==> src/rtl/alu_instr_sequencer.sv <==
// Hardwired control sequencer for register-register ALU instructions.
// Fetch runs T0-T2 (T1 stretched by MEM_WAIT); execute runs T3-T6 and decodes ir.
module alu_instr_sequencer #(
   parameter int unsigned MEM_WAIT = 0
) (
   input  logic        clock,
   input  logic        clear,
   input  logic        run,
   input  logic [31:0] ir,
   output logic [15:0] Rin,
   output logic [15:0] Rout,
   output logic        PCin,
   output logic        PCout,
   output logic        MARin,
   output logic        MDRin,
   output logic        MDRout,
   output logic        IRin,
   output logic        Yin,
   output logic        IncPC,
   output logic        Read,
   output logic        Zlowin,
   output logic        Zhighin,
   output logic        Zlowout,
   output logic        Zhighout,
   output logic        HIin,
   output logic        LOin,
   output logic [3:0]  ALUop,
   output logic        busy,
   output logic        done,
   output logic        illegal
);

   localparam logic [3:0] StIdle    = 4'd0;
   localparam logic [3:0] StT0      = 4'd1;
   localparam logic [3:0] StT1      = 4'd2;
   localparam logic [3:0] StT2      = 4'd3;
   localparam logic [3:0] StT3      = 4'd4;
   localparam logic [3:0] StT4      = 4'd5;
   localparam logic [3:0] StT5      = 4'd6;
   localparam logic [3:0] StT6      = 4'd7;
   localparam logic [3:0] StIllegal = 4'd8;

   localparam logic [3:0] WaitInit = 4'(MEM_WAIT);

   logic [3:0] state_q, state_d;
   logic [3:0] wait_q, wait_d;

   logic [4:0]  opcode;
   logic [3:0]  ra, rb, rc;
   logic [15:0] ra_oh, rb_oh, rc_oh;
   logic        is_3op, is_mul, is_div, is_md, is_legal;
   logic        unused_ir;

   assign opcode    = ir[31:27];
   assign ra        = ir[26:23];
   assign rb        = ir[22:19];
   assign rc        = ir[18:15];
   assign unused_ir = ^ir[14:0];

   assign ra_oh = 16'h0001 << ra;
   assign rb_oh = 16'h0001 << rb;
   assign rc_oh = 16'h0001 << rc;

   assign is_3op   = (opcode <= 5'd10);
   assign is_mul   = (opcode == 5'd11);
   assign is_div   = (opcode == 5'd12);
   assign is_md    = is_mul | is_div;
   assign is_legal = is_3op | is_md;

   always_comb begin
      state_d = state_q;
      wait_d  = wait_q;
      case (state_q)
         StIdle: if (run) state_d = StT0;
         StT0: begin
            state_d = StT1;
            wait_d  = WaitInit;
         end
         StT1: begin
            if (wait_q == 4'd0) state_d = StT2;
            else                wait_d  = wait_q - 4'd1;
         end
         StT2: state_d = StT3;
         StT3: state_d = is_legal ? StT4 : StIllegal;
         StT4: state_d = StT5;
         StT5: begin
            if (is_md)    state_d = StT6;
            else if (run) state_d = StT0;
            else          state_d = StIdle;
         end
         StT6:      state_d = run ? StT0 : StIdle;
         StIllegal: state_d = StIllegal;
         default:   state_d = StIdle;
      endcase
   end

   always_ff @(posedge clock or posedge clear) begin
      if (clear) begin
         state_q <= StIdle;
         wait_q  <= 4'd0;
      end else begin
         state_q <= state_d;
         wait_q  <= wait_d;
      end
   end

   always_comb begin
      Rin      = 16'h0000;
      Rout     = 16'h0000;
      PCin     = 1'b0;
      PCout    = 1'b0;
      MARin    = 1'b0;
      MDRin    = 1'b0;
      MDRout   = 1'b0;
      IRin     = 1'b0;
      Yin      = 1'b0;
      IncPC    = 1'b0;
      Read     = 1'b0;
      Zlowin   = 1'b0;
      Zhighin  = 1'b0;
      Zlowout  = 1'b0;
      Zhighout = 1'b0;
      HIin     = 1'b0;
      LOin     = 1'b0;
      ALUop    = 4'd0;
      busy     = 1'b0;
      done     = 1'b0;
      illegal  = 1'b0;
      case (state_q)
         StT0: begin
            busy   = 1'b1;
            PCout  = 1'b1;
            MARin  = 1'b1;
            IncPC  = 1'b1;
            Zlowin = 1'b1;
         end
         StT1: begin
            busy  = 1'b1;
            Read  = 1'b1;
            MDRin = 1'b1;
            // Counter still holds its load value only on the first T1 cycle.
            if (wait_q == WaitInit) begin
               PCin    = 1'b1;
               Zlowout = 1'b1;
            end
         end
         StT2: begin
            busy   = 1'b1;
            MDRout = 1'b1;
            IRin   = 1'b1;
         end
         StT3: begin
            busy = 1'b1;
            if (is_3op) begin
               Rout = rb_oh;
               Yin  = 1'b1;
            end else if (is_md) begin
               Rout = ra_oh;
               Yin  = 1'b1;
            end
         end
         StT4: begin
            busy = 1'b1;
            if (is_3op) begin
               Rout   = rc_oh;
               ALUop  = opcode[3:0];
               Zlowin = 1'b1;
            end else if (is_md) begin
               Rout    = rb_oh;
               ALUop   = is_mul ? 4'd11 : 4'd12;
               Zlowin  = 1'b1;
               Zhighin = 1'b1;
            end
         end
         StT5: begin
            busy    = 1'b1;
            Zlowout = 1'b1;
            if (is_md) begin
               LOin = 1'b1;
            end else begin
               Rin  = is_3op ? ra_oh : 16'h0000;
               done = 1'b1;
            end
         end
         StT6: begin
            busy     = 1'b1;
            Zhighout = 1'b1;
            HIin     = 1'b1;
            done     = 1'b1;
         end
         StIllegal: illegal = 1'b1;
         default: ;
      endcase
   end

endmodule

==> config.mk <==
export PLATFORM = ihp-sg13g2
export DESIGN_NAME = alu_instr_sequencer
export DESIGN_NICKNAME = d
export VERILOG_FILES = /design/src/rtl/alu_instr_sequencer.sv
export SDC_FILE = /design/constraint.sdc
export NUM_CORES = 1
export LEC_CHECK = 0
export ABC_CLOCK_PERIOD_IN_PS = 1500
export BUFFER_PORTS_ARGS = -buffer_cell sg13g2_buf_2
export CAP_MARGIN = 20
export CORE_ASPECT_RATIO = 1.25
export CORE_MARGIN = 20
export CORE_UTILIZATION = 46
export CTS_CLUSTER_SIZE = 4
export DETAILED_ROUTE_END_ITERATION = 8
export PLACE_DENSITY = 0.79
export SLEW_MARGIN = 20
export SYNTH_ARGS = -nofsm -noshare
export SYNTH_HDL_FRONTEND = slang
export SYNTH_SLANG_ARGS = --single-unit
==> constraint.sdc <==
create_clock -name clock -period 1.5 [get_ports clock]
set_clock_uncertainty 0.05 [all_clocks]
set_input_delay 0.3 -clock clock [delete_from_list [all_inputs] [get_ports clock]]
set_output_delay 0.3 -clock clock [all_outputs]
set_load 0.01 [all_outputs]
==> ihp-sg13g2_excerpts/config.mk <==
# Some lines of ihp-sg13g2/config.mk
# The design's config.mk overrides what is set with ?=.
export DONT_USE_CELLS += \
sg13g2_lgcp_1 \
sg13g2_sighold \
sg13g2_slgcp_1 \
sg13g2_dfrbp_2
export IO_PLACER_V ?= Metal2
export IO_PLACER_H ?= Metal3
export CORE_MARGIN ?= 17.5
export PLACE_DENSITY ?= 0.65
export MIN_ROUTING_LAYER    ?= Metal2
export MAX_ROUTING_LAYER    ?= Metal5
==> ihp-sg13g2_excerpts/tech.lef <==
# Some lines of ihp-sg13g2/lef/sg13g2_tech.lef
LAYER Metal1
  TYPE ROUTING ;
  DIRECTION HORIZONTAL ;
  PITCH 0.42 ;
  WIDTH 0.16 ;
END Metal1
LAYER Metal2
  TYPE ROUTING ;
  DIRECTION VERTICAL ;
  PITCH 0.48 ;
  WIDTH 0.20 ;
END Metal2
LAYER Metal3
  TYPE ROUTING ;
  DIRECTION HORIZONTAL ;
  PITCH 0.42 ;
  WIDTH 0.20 ;
END Metal3
LAYER Metal4
  TYPE ROUTING ;
  DIRECTION VERTICAL ;
  PITCH 0.48 ;
  WIDTH 0.20 ;
END Metal4
LAYER Metal5
  TYPE ROUTING ;
  DIRECTION HORIZONTAL ;
  PITCH 0.42 ;
  WIDTH 0.20 ;
END Metal5
# Some lines of ihp-sg13g2/lef/sg13g2_stdcell.lef
SITE CoreSite
  CLASS CORE ;
  SIZE 0.48 BY 3.78 ;
END CoreSite
==> ihp-sg13g2_excerpts/setRC.tcl <==
# Some lines of ihp-sg13g2/setRC.tcl
# Resistance in kohm and capacitance in pF, per um of wire. Final timing uses extracted values instead.
set_layer_rc -layer Metal2 -resistance 2.53519E-03 -capacitance 1.69121E-04
set_layer_rc -layer Metal3 -resistance 1.54329E-03 -capacitance 1.82832E-04
set_layer_rc -layer Metal4 -resistance 6.31424E-04 -capacitance 1.66454E-04
set_layer_rc -layer Metal5 -resistance 6.84051E-04 -capacitance 8.57431E-05
set_wire_rc -signal -resistance 2.07259E-03 -capacitance 1.73072E-04
set_wire_rc -clock -resistance 2.48603E-03 -capacitance 1.44812E-04
==> ihp-sg13g2_excerpts/cells.lib <==
/* Excerpt of the cell library that the flow read, with its values unchanged. Cells: for some kinds
   of gate, the type with the most total area after synthesis (run 1). It also covers part of the
   worst setup path after layout (run 1). Some of that path's arcs have their delay table, with only
   the index points near the path's slews and loads. Everything else is left out. */
/* ihp-sg13g2/lib/sg13g2_stdcell_typ_1p20V_25C.lib */
library (sg13g2_stdcell_typ_1p20V_25C) {
  delay_model : table_lookup;
  capacitive_load_unit (1,pf);
  leakage_power_unit : "1pW";
  time_unit : "1ns";
  voltage_unit : "1V";
  nom_temperature : 25;
  nom_voltage : 1.2;
  operating_conditions (sg13g2_stdcell_typ_1p20V_25C) {
    process : 1;
    temperature : 25;
    voltage : 1.2;
  }
  lu_table_template (TIMING_DELAY_7x7ds1) {
    variable_1 : input_net_transition;
    variable_2 : total_output_net_capacitance;
  }
  cell (sg13g2_a22oi_1) {
    area : 10.8486;
    cell_leakage_power : 138.865;
    pin (Y) {
      direction : "output";
      function : "!((A1*A2)+(B1*B2))";
      max_capacitance : 0.3;
    }
    pin (A1) {
      direction : "input";
      capacitance : 0.00310361;
    }
    pin (A2) {
      direction : "input";
      capacitance : 0.00309569;
    }
    pin (B1) {
      direction : "input";
      capacitance : 0.00303787;
    }
    pin (B2) {
      direction : "input";
      capacitance : 0.00301539;
    }
  }
  cell (sg13g2_buf_2) {
    area : 9.072;
    pin (X) {
      direction : "output";
      function : "A";
      max_capacitance : 0.6;
      timing () {
        related_pin : "A";
        timing_sense : positive_unate;
        timing_type : combinational;
        cell_fall (TIMING_DELAY_7x7ds1) {
          index_1 ("0.0186, 0.0966, 0.174");
          index_2 ("0.001, 0.0468, 0.078");
          values ( \
            "0.0610477, 0.122568, 0.157706", \
            "0.0973287, 0.160149, 0.195372", \
            "0.121182, 0.185907, 0.221283" \
          );
        }
      }
    }
    pin (A) {
      direction : "input";
      capacitance : 0.00261926;
    }
  }
  cell (sg13g2_dfrbpq_1) {
    area : 48.9888;
    cell_leakage_power : 510.516;
    pin (Q) {
      direction : "output";
      function : "IQ";
      max_capacitance : 0.3;
    }
    pin (CLK) {
      direction : "input";
      capacitance : 0.00276968;
    }
    pin (D) {
      direction : "input";
      capacitance : 0.00141962;
    }
    pin (RESET_B) {
      direction : "input";
      capacitance : 0.00508666;
    }
    ff (IQ,IQN) {
      clear : "RESET_B'";
      clocked_on : "CLK";
      next_state : "D";
    }
  }
  cell (sg13g2_nand2_1) {
    area : 7.2576;
    cell_leakage_power : 81.2456;
    pin (Y) {
      direction : "output";
      function : "!(A*B)";
      max_capacitance : 0.3;
    }
    pin (A) {
      direction : "input";
      capacitance : 0.00288593;
    }
    pin (B) {
      direction : "input";
      capacitance : 0.00297812;
    }
  }
  cell (sg13g2_nand3b_1) {
    area : 12.7008;
    pin (Y) {
      direction : "output";
      function : "!(!A_N*B*C)";
      max_capacitance : 0.3;
      timing () {
        related_pin : "C";
        timing_sense : negative_unate;
        timing_type : combinational;
        cell_fall (TIMING_DELAY_7x7ds1) {
          index_1 ("0.0186, 0.0966, 0.174");
          index_2 ("0.001, 0.0234, 0.039");
          values ( \
            "0.0602347, 0.196311, 0.289526", \
            "0.0852217, 0.226951, 0.320666", \
            "0.10193, 0.253028, 0.347963" \
          );
        }
      }
    }
    pin (A_N) {
      direction : "input";
      capacitance : 0.00222256;
    }
    pin (B) {
      direction : "input";
      capacitance : 0.00297309;
    }
    pin (C) {
      direction : "input";
      capacitance : 0.00298984;
    }
  }
  cell (sg13g2_nor2_1) {
    area : 7.2576;
    cell_leakage_power : 82.9235;
    pin (Y) {
      direction : "output";
      function : "!(A+B)";
      max_capacitance : 0.3;
    }
    pin (A) {
      direction : "input";
      capacitance : 0.00304068;
    }
    pin (B) {
      direction : "input";
      capacitance : 0.00291906;
    }
  }
  cell (sg13g2_o21ai_1) {
    area : 9.072;
    pin (Y) {
      direction : "output";
      function : "!((A1+A2)*B1)";
      max_capacitance : 0.3;
      timing () {
        related_pin : "A1";
        timing_sense : negative_unate;
        timing_type : combinational;
        cell_rise (TIMING_DELAY_7x7ds1) {
          index_1 ("0.0186, 0.0966");
          index_2 ("0.001, 0.0234");
          values ( \
            "0.0668415, 0.223627", \
            "0.0953483, 0.256032" \
          );
        }
      }
    }
    pin (A1) {
      direction : "input";
      capacitance : 0.00337155;
    }
    pin (A2) {
      direction : "input";
      capacitance : 0.0033406;
    }
    pin (B1) {
      direction : "input";
      capacitance : 0.00320963;
    }
  }
  cell (sg13g2_or2_2) {
    area : 10.8864;
    pin (X) {
      direction : "output";
      function : "(A+B)";
      max_capacitance : 0.6;
      timing () {
        related_pin : "B";
        timing_sense : positive_unate;
        timing_type : combinational;
        cell_fall (TIMING_DELAY_7x7ds1) {
          index_1 ("0.0186, 0.0966");
          index_2 ("0.001, 0.0468");
          values ( \
            "0.114227, 0.192783", \
            "0.148559, 0.22736" \
          );
        }
      }
    }
    pin (A) {
      direction : "input";
      capacitance : 0.00245609;
    }
    pin (B) {
      direction : "input";
      capacitance : 0.00228363;
    }
  }
}
* Use of the excerpt's cells after synthesis (run 1)
** Cells by type
- dfrbpq_1 :: count 8, area 391.9 sq um
- nor2_1 :: count 33, area 239.5 sq um
- nand2_1 :: count 27, area 196.0 sq um
- a22oi_1 :: count 17, area 184.4 sq um
- o21ai_1 :: count 20, area 181.4 sq um
- nand3b_1 :: count 4, area 50.8 sq um
- or2_2 :: count 1, area 10.9 sq um
- buf_2 :: count 1, area 9.1 sq um
- other types (22) :: count 100, area 972.5 sq um
- all cells :: count 211, area 2236.5 sq um

* Worst setup path after layout (run 1), arc by arc
With extracted wires. A load is pins plus wire; the timer also models wire resistance, so a delay can differ from the table's value at that load.
** Start of the path
- Kind :: input -> output
- Arrival at the input port :: 0.3000 ns
** Arcs
- buf_2 :: arc A -> X, edge in and out fall -> fall, input wire delay 0.0000 ns, slew at the input 0.0001 ns, load 0.0090 pF, cell delay 0.0631 ns, arrival at the output 0.3631 ns
- or2_2 :: arc B -> X, edge in and out fall -> fall, input wire delay 0.0001 ns, slew at the input 0.0259 ns, load 0.0069 pF, cell delay 0.1275 ns, arrival at the output 0.4907 ns
- mux2_2 :: arc A1 -> X, edge in and out fall -> fall, input wire delay 0.0001 ns, slew at the input 0.0383 ns, load 0.0093 pF, cell delay 0.1415 ns, arrival at the output 0.6322 ns
- o21ai_1 :: arc A1 -> Y, edge in and out fall -> rise, input wire delay 0.0001 ns, slew at the input 0.0451 ns, load 0.0046 pF, cell delay 0.1016 ns, arrival at the output 0.7339 ns
- buf_2 :: arc A -> X, edge in and out rise -> rise, input wire delay 0.0000 ns, slew at the input 0.0863 ns, load 0.0268 pF, cell delay 0.1283 ns, arrival at the output 0.8622 ns
- nand3b_1 :: arc C -> Y, edge in and out rise -> fall, input wire delay 0.0008 ns, slew at the input 0.0655 ns, load 0.0072 pF, cell delay 0.1138 ns, arrival at the output 0.9768 ns
- buf_4 :: arc A -> X, edge in and out fall -> fall, input wire delay 0.0001 ns, slew at the input 0.0851 ns, load 0.0172 pF, cell delay 0.1057 ns, arrival at the output 1.0826 ns
- o21ai_1 :: arc A2 -> Y, edge in and out fall -> rise, input wire delay 0.0002 ns, slew at the input 0.0295 ns, load 0.0051 pF, cell delay 0.0916 ns, arrival at the output 1.1743 ns
- buf_2 :: arc A -> X, edge in and out rise -> rise, input wire delay 0.0001 ns, slew at the input 0.0913 ns, load 0.0155 pF, cell delay 0.1134 ns, arrival at the output 1.2878 ns
** At the end point
- Data arrival time :: 1.2880 ns
- Data required time :: 1.1500 ns
- Slack :: -0.1380 ns

==> flow_summary_export.csv, run 1 <==
group,metric,value,unit
outcome,status,"complete, but fails checks",
outcome,violations,"setup timing",
timing,fin_ws,-0.138,ns
cts,htree_levels,1,
hold_path,hold_path.class,"reg2reg",
global_route,grt.overflow.total,0,
cts,clk_pin_slew,0.04,ns
setup_path,regToRegSetupSlack,0.41,ns
floorplanning,chipWidth,102,um
floorplanning,io_pins,89,
hold_path,min_from,"wait_q[1]",
timing,post-route-period-util,1.09,
global_route,grt_pass1_wl,10.2,mm
floorplanning,rows,19,
cells_and_area,antenna_cells,0,
run,drv_cap,0,
setup_path,critical_path.cell_chain,"buf_2, or2_2, mux2_2, o21ai_1, buf_2, nand3b_1, buf_4, o21ai_1, buf_2",
cells_and_area,nNetsFinal,352,
synthesis,synth.most_common_cell,"nor2_1",
power,p_clk_frac,0.110,
timing,drv_slew,0,
synthesis,ys.warnings.count,1,
timing,holdWs,0.260,ns
cts,cts_tree,"built",
setup_path,crit_type,"in2out",
synthesis,ys_dominant_reg_cell,"dfrbpq_1",
detailed_routing,vias_per_cell,5.57,
detailed_routing,ant_nets,0,
timing,fmax,0.610,GHz
floorplanning,core_area,4450,sq um
setup_path,slowest_delay,0.14,ns
synthesis,syn_nets,246,
setup_path,crit_path_end_kind,"output port",
detailed_routing,drtIter0Drc,155,
timing,rsz0062_at_grt,"yes",
setup_path,worstPathArrival,1.29,ns
cts,cts_root_buffer,"buf_4",
power,vdd_ir_drop_max,2.63,mV
power,p_comb_frac,0.559,
power,p_leak,0.0901,uW
cts,cts_made_buffers,3,
power,power_frac_seq,0.332,
floorplanning,die-area,12100,sq um
power,intPower,683,uW
setup_path,crit_fanout,5,
detailed_routing,finalWirelength,6.63,mm
timing,drv_fanout,0,
synthesis,yosysTopAreaCell,"dfrbpq_1",
power,switchingPower,422,uW
placement,gp_congestion,0.557,
cells_and_area,area_growth,47.5,%
synthesis,synth_commonest_cells,"33 x nor2_1, 27 x nand2_1, 20 x o21ai_1, 17 x a22oi_1, 12 x inv_1",
setup_path,cpMostUsedCell,"buf_2",
power,p_sw_frac,0.382,
timing,final-hold-violation-count,0,
setup_path,r2r_end,"wait_q[1]",
global_route,grt_pass1_vias,1690,
cells_and_area,fillers,248,
detailed_routing,first_pass_iters,4,
synthesis,ys_seq_area_frac,0.175,
timing,worst_pin_slew,0.227,ns
hold_path,hold_depth,2,
timing,slew_headroom,0.910,
timing,setup_viol,17,
floorplanning,initial_core_util,0.503,
cells_and_area,drive_gt1_frac,0.368,
placement,dp_hpwl,5.59,mm
floorplanning,dieHeight,118,um
power,cellPowerDensity,335,nW/um^2
global_route,grt_max_degree,9,
timing,finalSetupTns,-1.48,ns
global_route,track_usage,0.0736,
synthesis,synth_area,2240,sq um
floorplanning,tapCellCount,0,
synthesis,synthCells,211,
synthesis,ys_seq_elements,8,
detailed_routing,drc_errors,0,
synthesis,synth_cell_type_count,30,
synthesis,avgSynthCellArea,10.6,sq um
cts,cts.path.max_buffers,2,
synthesis,synth_top_area_share,0.175,
synthesis,yosys-top-cells-area,"dfrbpq_1 18%, nor2_1 11%, nand2_1 8.8%",
setup_path,critPathSlowestCell,"mux2_2",
cts,holdBufCountCts,0,
global_route,antenna_found_initial,0,
timing,layout_min_cycle_time,1.64,ns
hold_path,holdPathEnd,"wait_q[1]",
setup_path,critPathRequiredTime,1.15,ns
setup_path,rr_startpoint,"state_q[3]",
placement,portBuffers,73,
setup_path,worstRegToRegCells,7,
cts,clkSinkCount,8,
detailed_routing,wl_per_cell,21.1,um
cts,clkLatencyLatePin,0.16,ns
setup_path,worst_setup_path_start_kind,"input port",
detailed_routing,vias,1754,
==> metal layers <==
layer / wire length (um) / global-route usage
Metal2: 3960 / 0.213
Metal3: 2500 / 0.0977
Metal4: 165 / 0
Metal5: 0 / 0
==> worst max-delay path, delay by kind of cell <==
| family | cells | cell delay, ns |
|---|---|---|
| and+or+nand+nor | 2 | 0.24 |
| AOI/OAI and AO/OA | 2 | 0.19 |
| buffers and inverters | 4 | 0.41 |
| muxes | 1 | 0.14 |
==> worst max-delay path by stage <==
stage	start	end	slack, ns
after detailed placement	ir[28]	Rout[8]	-0.14
after floorplan	ir[28]	Rout[12]	0.01
final	ir[28]	Rout[8]	-0.14
after CTS	state_q[2]	Rout[8]	-0.13
after global routing	state_q[2]	Rout[8]	-0.20
after global placement	ir[27]	Rout[8]	-0.13
==> layout make-up <==
class | instances | area [sq um] | area share
multi-input cells | 177 | 1720 | 0.522
inverters | 12 | 65.3 | 0.0198
repair buffers | 115 | 1070 | 0.325
clock buffers | 3 | 43.5 | 0.0132
flip-flops and latches | 8 | 396 | 0.120
==> registers in the layout, summed over array words and instances, names as in the netlist <==
name,count
wait_q,4
state_q,4
==> layout by cell type (no fill, tap or decap), drive strengths merged, types with 8 or more instances in the layout <==
cell    count
a21oi       8
a22oi      17
and2        9
buf       118
dfrbpq      8
inv        12
nand2      28
nand2b      8
nor2       33
nor2b      12
nor3        9
o21ai      20
==> power groups by stage <==
stage | clock (uW) | combinational, uW | sequential [uW]
2_1_floorplan | 0 | 412 | 357
3_3_place_gp | 0 | 568 | 366
3_5_place_dp | 0 | 580 | 367
4_1_cts | 123 | 597 | 364
5_1_grt | 132 | 676 | 369
6_report | 121 | 618 | 367
==> cell families after synthesis <==
| logic type | count (synthesis) | share of synthesized area |
|---|---|---|
| flip-flops | 8 | 0.175 |
| multiplexers | 1 | 0.00892 |
| XOR/XNOR | 1 | 0.00649 |
| AND/OR/NAND/NOR | 126 | 0.496 |
| buffers and inverters | 26 | 0.0933 |
| AO/OA/AOI/OAI | 49 | 0.220 |
==> through the flow <==
| stage | utilization | worst slack [ns] | instances | total power [uW] | cell area [sq um] |
|---|---|---|---|---|---|
| global route | 0.742 | -0.200 | 315 | 1180 | 3300 |
| CTS | 0.702 | -0.130 | 307 | 1080 | 3120 |
| finish | 0.742 | -0.138 | 315 | 1110 | 3300 |
| floorplan | - | 0.0128 | 211 | 769 | 2240 |
| detailed placement | 0.677 | -0.145 | 300 | 947 | 3010 |
| global placement | 0.677 | -0.129 | 300 | 933 | 3010 |
==> what timing repair did <==
item,CTS,global route
gates resized for setup,6,24
endpoints found under the setup margin,20,32
setup buffers,4,9
pin swaps,14,12
No activity file was read; power rests on OpenSTA's default activity.
==> inputs of run 2 (changes only) <==
--- a/config.mk
+++ b/config.mk
@@ -5,15 +5,16 @@
 export SDC_FILE = /design/constraint.sdc
 export NUM_CORES = 1
 export LEC_CHECK = 0
+export ABC_AREA = 1
 export ABC_CLOCK_PERIOD_IN_PS = 1500
 export BUFFER_PORTS_ARGS = -buffer_cell sg13g2_buf_2
 export CAP_MARGIN = 20
 export CORE_ASPECT_RATIO = 1.25
 export CORE_MARGIN = 20
-export CORE_UTILIZATION = 46
+export CORE_UTILIZATION = 49
 export CTS_CLUSTER_SIZE = 4
 export DETAILED_ROUTE_END_ITERATION = 8
-export PLACE_DENSITY = 0.79
+export PLACE_DENSITY = 0.8
 export SLEW_MARGIN = 20
 export SYNTH_ARGS = -nofsm -noshare
 export SYNTH_HDL_FRONTEND = slang
==> run 2 against run 1 <==
Against the previous run: combinational power is 20% higher; the run now ends clean; power is 18% higher; register-to-register slack hardly changed; synthesized area is 21% higher; wire length is 11% higher; die area is 8.3% higher; global-route usage is 0.18 points lower; via count is 16% higher; highest routed layer is now Metal5; hold slack worse by 0.025 ns; largest cell class unchanged; critical path depth stayed put; clock power is 4% lower; first-iteration DRC count is 23% lower.
==> flow_summary_export.csv, run 2 <==
group,metric,value,unit
outcome,status,"complete, no violations",
synthesis,avgSynthCellArea,9.96,sq um
detailed_routing,vias_per_cell,5.48,
global_route,grt.overflow.total,0,
placement,gp_congestion,0.545,
power,vdd_ir_drop_max,2.13,mV
floorplanning,initial_core_util,0.517,
synthesis,synth_top_area_share,0.159,
setup_path,rr_startpoint,"state_q[3]",
cts,clkSinkCount,8,
cells_and_area,top_regs,"state_q: 4 flops, wait_q: 4 flops",
timing,holdWs,0.236,ns
synthesis,ys_dominant_reg_cell,"dfrbpq_1",
cts,cts_tree,"built",
synthesis,ys_seq_elements,8,
timing,drv_slew,0,
timing,final-hold-violation-count,0,
timing,fmax,0.674,GHz
cts,htree_levels,1,
cells_and_area,area_growth,35.1,%
synthesis,synthCells,271,
timing,drv_fanout,0,
detailed_routing,drtIter0Drc,119,
setup_path,worst_setup_path_start_kind,"flip-flop",
setup_path,crit_fanout,5,
cells_and_area,antenna_cells,0,
timing,finalSetupTns,0,ns
hold_path,holdPathEnd,"wait_q[3]",
detailed_routing,first_pass_iters,4,
placement,dpl_cell_area,3330,sq um
global_route,grt_pass1_vias,1808,
detailed_routing,drc_errors,0,
synthesis,yosysTopAreaCell,"nor2_1",
timing,fin_ws,0.0165,ns
detailed_routing,finalWirelength,7.36,mm
synthesis,syn_nets,306,
run,drv_cap,0,
global_route,grt_max_degree,9,
setup_path,crit_type,"reg2out",
timing,slew_headroom,0.907,
hold_path,hold_path.class,"reg2reg",
setup_path,regToRegSetupSlack,0.42,ns
cells_and_area,finalInstanceArea,3650,sq um
synthesis,synth.most_common_cell,"nor2_1",
global_route,track_usage,0.0718,
cts,clk_pin_slew,0.03,ns
setup_path,worstRegToRegCells,8,
synthesis,synth_cell_type_count,28,
hold_path,hold_depth,1,
cts,cts_root_buffer,"buf_4",
setup_path,r2r_end,"wait_q[2]",
detailed_routing,wl_per_cell,19.9,um
floorplanning,chipWidth,106,um
cts,cts_made_buffers,3,
cts,clkLatencyLatePin,0.16,ns
floorplanning,tapCellCount,0,
setup_path,critPathRequiredTime,1.15,ns
power,cellPowerDensity,358,nW/um^2
synthesis,synth_area,2700,sq um
timing,layout_min_cycle_time,1.48,ns
placement,dp_hpwl,5.97,mm
timing,rsz0062_at_grt,"yes",
power,p_leak,0.120,uW
timing,setup_viol,0,
cells_and_area,final_common_cell,"buf_2",
synthesis,synth_commonest_cells,"59 x nor2_1, 49 x nand2_1, 24 x inv_1, 24 x nor4_1, 13 x nand2_2",
setup_path,worstPathArrival,1.13,ns
timing,worst_pin_slew,0.232,ns
placement,portBuffers,73,
placement,placedCellCount,347,
global_route,antenna_found_initial,0,
timing,post-route-period-util,0.989,
hold_path,min_from,"wait_q[3]",
placement,pre_cts_ws,0.00105,ns
synthesis,ys.warnings.count,1,
synthesis,ys_seq_area_frac,0.145,
setup_path,crit_path_end_kind,"output port",
floorplanning,rows,21,
cells_and_area,nNetsFinal,407,
global_route,grt_pass1_wl,10.8,mm
cts,holdBufCountCts,0,
cells_and_area,final_cell_mix,"76 x buf_2, 52 x nor2_1, 45 x nand2_1",
cells_and_area,stdcell_count,370,
synthesis,yosys-top-cells-area,"nor2_1 16%, dfrbpq_1 15%, nand2_1 13%",
floorplanning,core_area,5220,sq um
cells_and_area,drive_gt1_frac,0.386,
detailed_routing,ant_nets,0,
cts,cts.path.max_buffers,2,
detailed_routing,vias,2028,
floorplanning,die-area,13100,sq um
floorplanning,dieHeight,123,um
floorplanning,io_pins,89,
-- run 2: logic make-up after synthesis --
kind of cell,after synthesis,share of synthesized area
AO/OA/AOI/OAI,15,0.0558
AND/OR/NAND/NOR,200,0.651
buffers and inverters,47,0.142
multiplexers,1,0.00672
flip-flops,8,0.145
-- run 2: worst max-delay path by stage --
stage,start,to,slack (ns),depth (start not counted)
final,state_q[3],Rin[10],0.02,9
after floorplan,ir[30],Rout[11],0.24,9
after detailed placement,ir[30],Rout[8],0.001,11
after CTS,state_q[3],Rout[15],-0.009,9
after global placement,ir[30],Rout[0],0.01,11
after global routing,state_q[3],Rout[0],-0.05,9
-- run 2: timing repair --
action                                  CTS  global route
endpoints found under the setup margin   24            34
gates cloned                              0             0
pin swaps                                13            26
resized for setup                         5            28
setup buffers                             6            15
-- run 2: layer usage --
metal / vias to the layer above / routed length (um) / GRT usage
Metal1: 1073 / - / -
Metal3: 63 / 3090 / 0.110
Metal5: - / 7 / 0
Metal4: 3 / 287 / 0
Metal2: 889 / 3980 / 0.185
-- run 2: final cells by class --
type                       count  area [sq um]
timing repair buffer         113          1050
sequential                     8           397
clock buffer                   3          43.5
inverter                      30           191
fill                         286          1570
multi-input combinational    216          1970
-- run 2: where the power goes --
part,switching [uW],internal [uW],total (uW)
sequential,50.2,399,449
combinational,432,309,741
clock,42.8,72.9,116
total,525,781,1310
-- run 2: per-stage QoR --
step	utilization	power, uW
floorplan	-	880
global placement	0.639	1080
detailed placement	0.639	1100
CTS	0.657	1240
global route	0.699	1400
finish	0.699	1310
-- run 2: worst max-delay path: stages (launching register included) --
cell and delay, ns:
dfrbpq_2 0.20, inv_4 0.03, nand2_2 0.09, nor2_2 0.09, inv_2 0.04, nor2_2 0.08
nand2_2 0.15, buf_1 0.11, nor2_1 0.08, buf_2 0.11
==> inputs of run 3 (changes only) <==
--- a/config.mk
+++ b/config.mk
@@ -6,7 +6,7 @@
 export NUM_CORES = 1
 export LEC_CHECK = 0
 export ABC_AREA = 1
-export ABC_CLOCK_PERIOD_IN_PS = 1500
+export ABC_CLOCK_PERIOD_IN_PS = 1700
 export BUFFER_PORTS_ARGS = -buffer_cell sg13g2_buf_2
 export CAP_MARGIN = 20
 export CORE_ASPECT_RATIO = 1.25
==> constraint.sdc (replaced) <==
create_clock -name clock -period 1.7 [get_ports clock]
set_clock_uncertainty 0.05 [all_clocks]
set_input_delay 0.34 -clock clock [delete_from_list [all_inputs] [get_ports clock]]
set_output_delay 0.34 -clock clock [all_outputs]
set_load 0.01 [all_outputs]
==> run 3 against run 2 <==
Against the previous run: clock power is 8% lower; largest cell class unchanged; combinational power is 20% lower; wire length is 5.8% lower; sequential cell count stayed put; setup slack better by 0.092 ns; sequential power is 13% lower; die area stayed put; clock-buffer cell count stayed put.
==> flow_summary_export.csv, run 3 (synthesis gave the netlist of run 2 again) <==
group,metric,value,unit
floorplanning,chipWidth,106,um
detailed_routing,drt-metal2-wl,3.59,mm
timing,layout_min_cycle_time,1.59,ns
timing,setup_viol,0,
placement,pre_cts_ws,0.0672,ns
timing,fin_ws,0.109,ns
cts,htree_levels,1,
timing,drv_slew,0,
run,drv_cap,0,
setup_path,worstPathArrival,1.20,ns
power,cellPowerDensity,319,nW/um^2
floorplanning,rows,21,
cells_and_area,top_regs,"state_q: 4 flops, wait_q: 4 flops",
setup_path,crit_fanout,8,
cts,cts.path.max_buffers,2,
placement,placedCellCount,344,
global_route,grt_max_degree,9,
cts,clkSinkCount,8,
detailed_routing,drtIter0Drc,172,
timing,fmax,0.628,GHz
cells_and_area,drive_gt1_frac,0.336,
outcome,status,"complete, no violations",
cells_and_area,seq_area,392,sq um
floorplanning,dieHeight,123,um
setup_path,slowest_delay,0.21,ns
floorplanning,io_pins,89,
cells_and_area,area_growth,26.0,%
timing,finalSetupTns,0,ns
detailed_routing,first_pass_iters,4,
timing,final-hold-violation-count,0,
cts,cts_made_buffers,3,
global_route,grt_pass1_wl,10.8,mm
floorplanning,tapCellCount,0,
setup_path,critPathRequiredTime,1.31,ns
placement,portBuffers,73,
cells_and_area,nNetsFinal,391,
floorplanning,core_area,5220,sq um
detailed_routing,vias,1959,
power,p_leak,0.128,uW
setup_path,crit_path_end_kind,"output port",
setup_path,critical_path.cell_chain,"nand2_2, nor3_2, buf_2, nand3_1, nor2_1, nor2_1, nand2_1, buf_2",
cells_and_area,final_cell_mix,"77 x buf_2, 59 x nor2_1, 49 x nand2_1",
floorplanning,die-area,13100,sq um
setup_path,worst_setup_path_start_kind,"flip-flop",
placement,dpl_cell_area,3290,sq um
detailed_routing,metal4WireLength,324,um
cts,cts_tree,"built",
cells_and_area,final_common_cell,"buf_2",
detailed_routing,metal3_length,3.01,mm
cts,cts_root_buffer,"buf_4",
cells_and_area,fin_util,0.652,
global_route,grt_pass1_vias,1832,
setup_path,critPathSlowestCell,"dfrbpq_1",
timing,drv_fanout,0,
floorplanning,initial_core_util,0.517,
power,vdd_ir_drop_max,1.34,mV
detailed_routing,finalWirelength,6.94,mm
timing,rsz0062_at_grt,"yes",
detailed_routing,ant_nets,0,
cts,holdBufCountCts,0,
cells_and_area,fillers,318,
global_route,track_usage,0.0723,
placement,dp_hpwl,5.85,mm
timing,slew_headroom,0.899,
placement,gp_congestion,0.546,
global_route,antenna_found_initial,0,
detailed_routing,wl_per_cell,19.6,um
setup_path,crit_type,"reg2out",
hold_path,hold_path.class,"reg2reg",
cells_and_area,multi_input_area,1930,sq um
cts,clk_pin_slew,0.04,ns
cells_and_area,stdcell_count,354,
timing,post-route-period-util,0.936,
detailed_routing,vias_per_cell,5.53,
cts,clkLatencyLatePin,0.16,ns
detailed_routing,drc_errors,0,
cells_and_area,antenna_cells,0,
timing,worst_pin_slew,0.253,ns
detailed_routing,dr.max_layer_used,"Metal5",
global_route,grt.overflow.total,0,
cells_and_area,finalInstanceArea,3400,sq um
==> run 3: cell types whose count changed in the layout (fill, tap and decap cells not counted), moves of 4 or more <==
cell / previous run / this run
nand2_2: 17 / 13
nor2_2: 15 / 8
nand2_1: 45 / 49
nor2_1: 52 / 59
buf_1: 30 / 19
==> run 3: worst paths after layout <==
path                       startpoint          to  slack [ns]  cells past startpoint
max                        state_q[2]    Rout[14]        0.11                      8
min                         wait_q[3]   wait_q[3]        0.23                      1
max reg2reg                state_q[2]   wait_q[1]        0.57                      7
min reg2reg                 wait_q[3]   wait_q[3]        0.23                      1
max in group asynchronous       clear   wait_q[0]        1.09                      2
min in group asynchronous       clear  state_q[1]        0.49                      2
==> run 3: critical path, delay by kind of cell, from the launching register on <==
| kind | cells | cell delay [ns] |
|---|---|---|
| buf+inv | 2 | 0.25 |
| simple gates | 6 | 0.57 |
| flops | 1 | 0.21 |
==> run 3: power breakdown <==
part | internal, uW | switching, uW
Sequential | 347 | 42.9
Clock | 64.5 | 42.2
Combinational | 234 | 356
==> run 3: area by class of cell <==
class                      instances  area share
clock buffer                       3      0.0128
multi-input combinational        216       0.566
timing repair buffer              97       0.253
sequential                         8       0.115
inverter                          30      0.0533
==> run 3: timing repair <==
item | 4_1_cts | 5_1_grt
endpoints found under the hold margin | 0 | 0
endpoints found under the setup margin | 0 | 17
resized for setup | 0 | 3
setup buffers | 0 | 7
==> run 3: stage by stage <==
stage | hold WS [ns] | power (uW)
after floorplan | 0.207 | 777
after global placement | 0.216 | 951
after detailed placement | 0.219 | 963
after CTS | 0.230 | 1080
after global routing | 0.250 | 1170
final | 0.229 | 1090
==> run 3: routing by layer <==
layer,track usage,up-vias
Metal5,0,-
Metal3,0.112,66
Metal2,0.184,850
Metal1,-,1041
Metal4,0,2
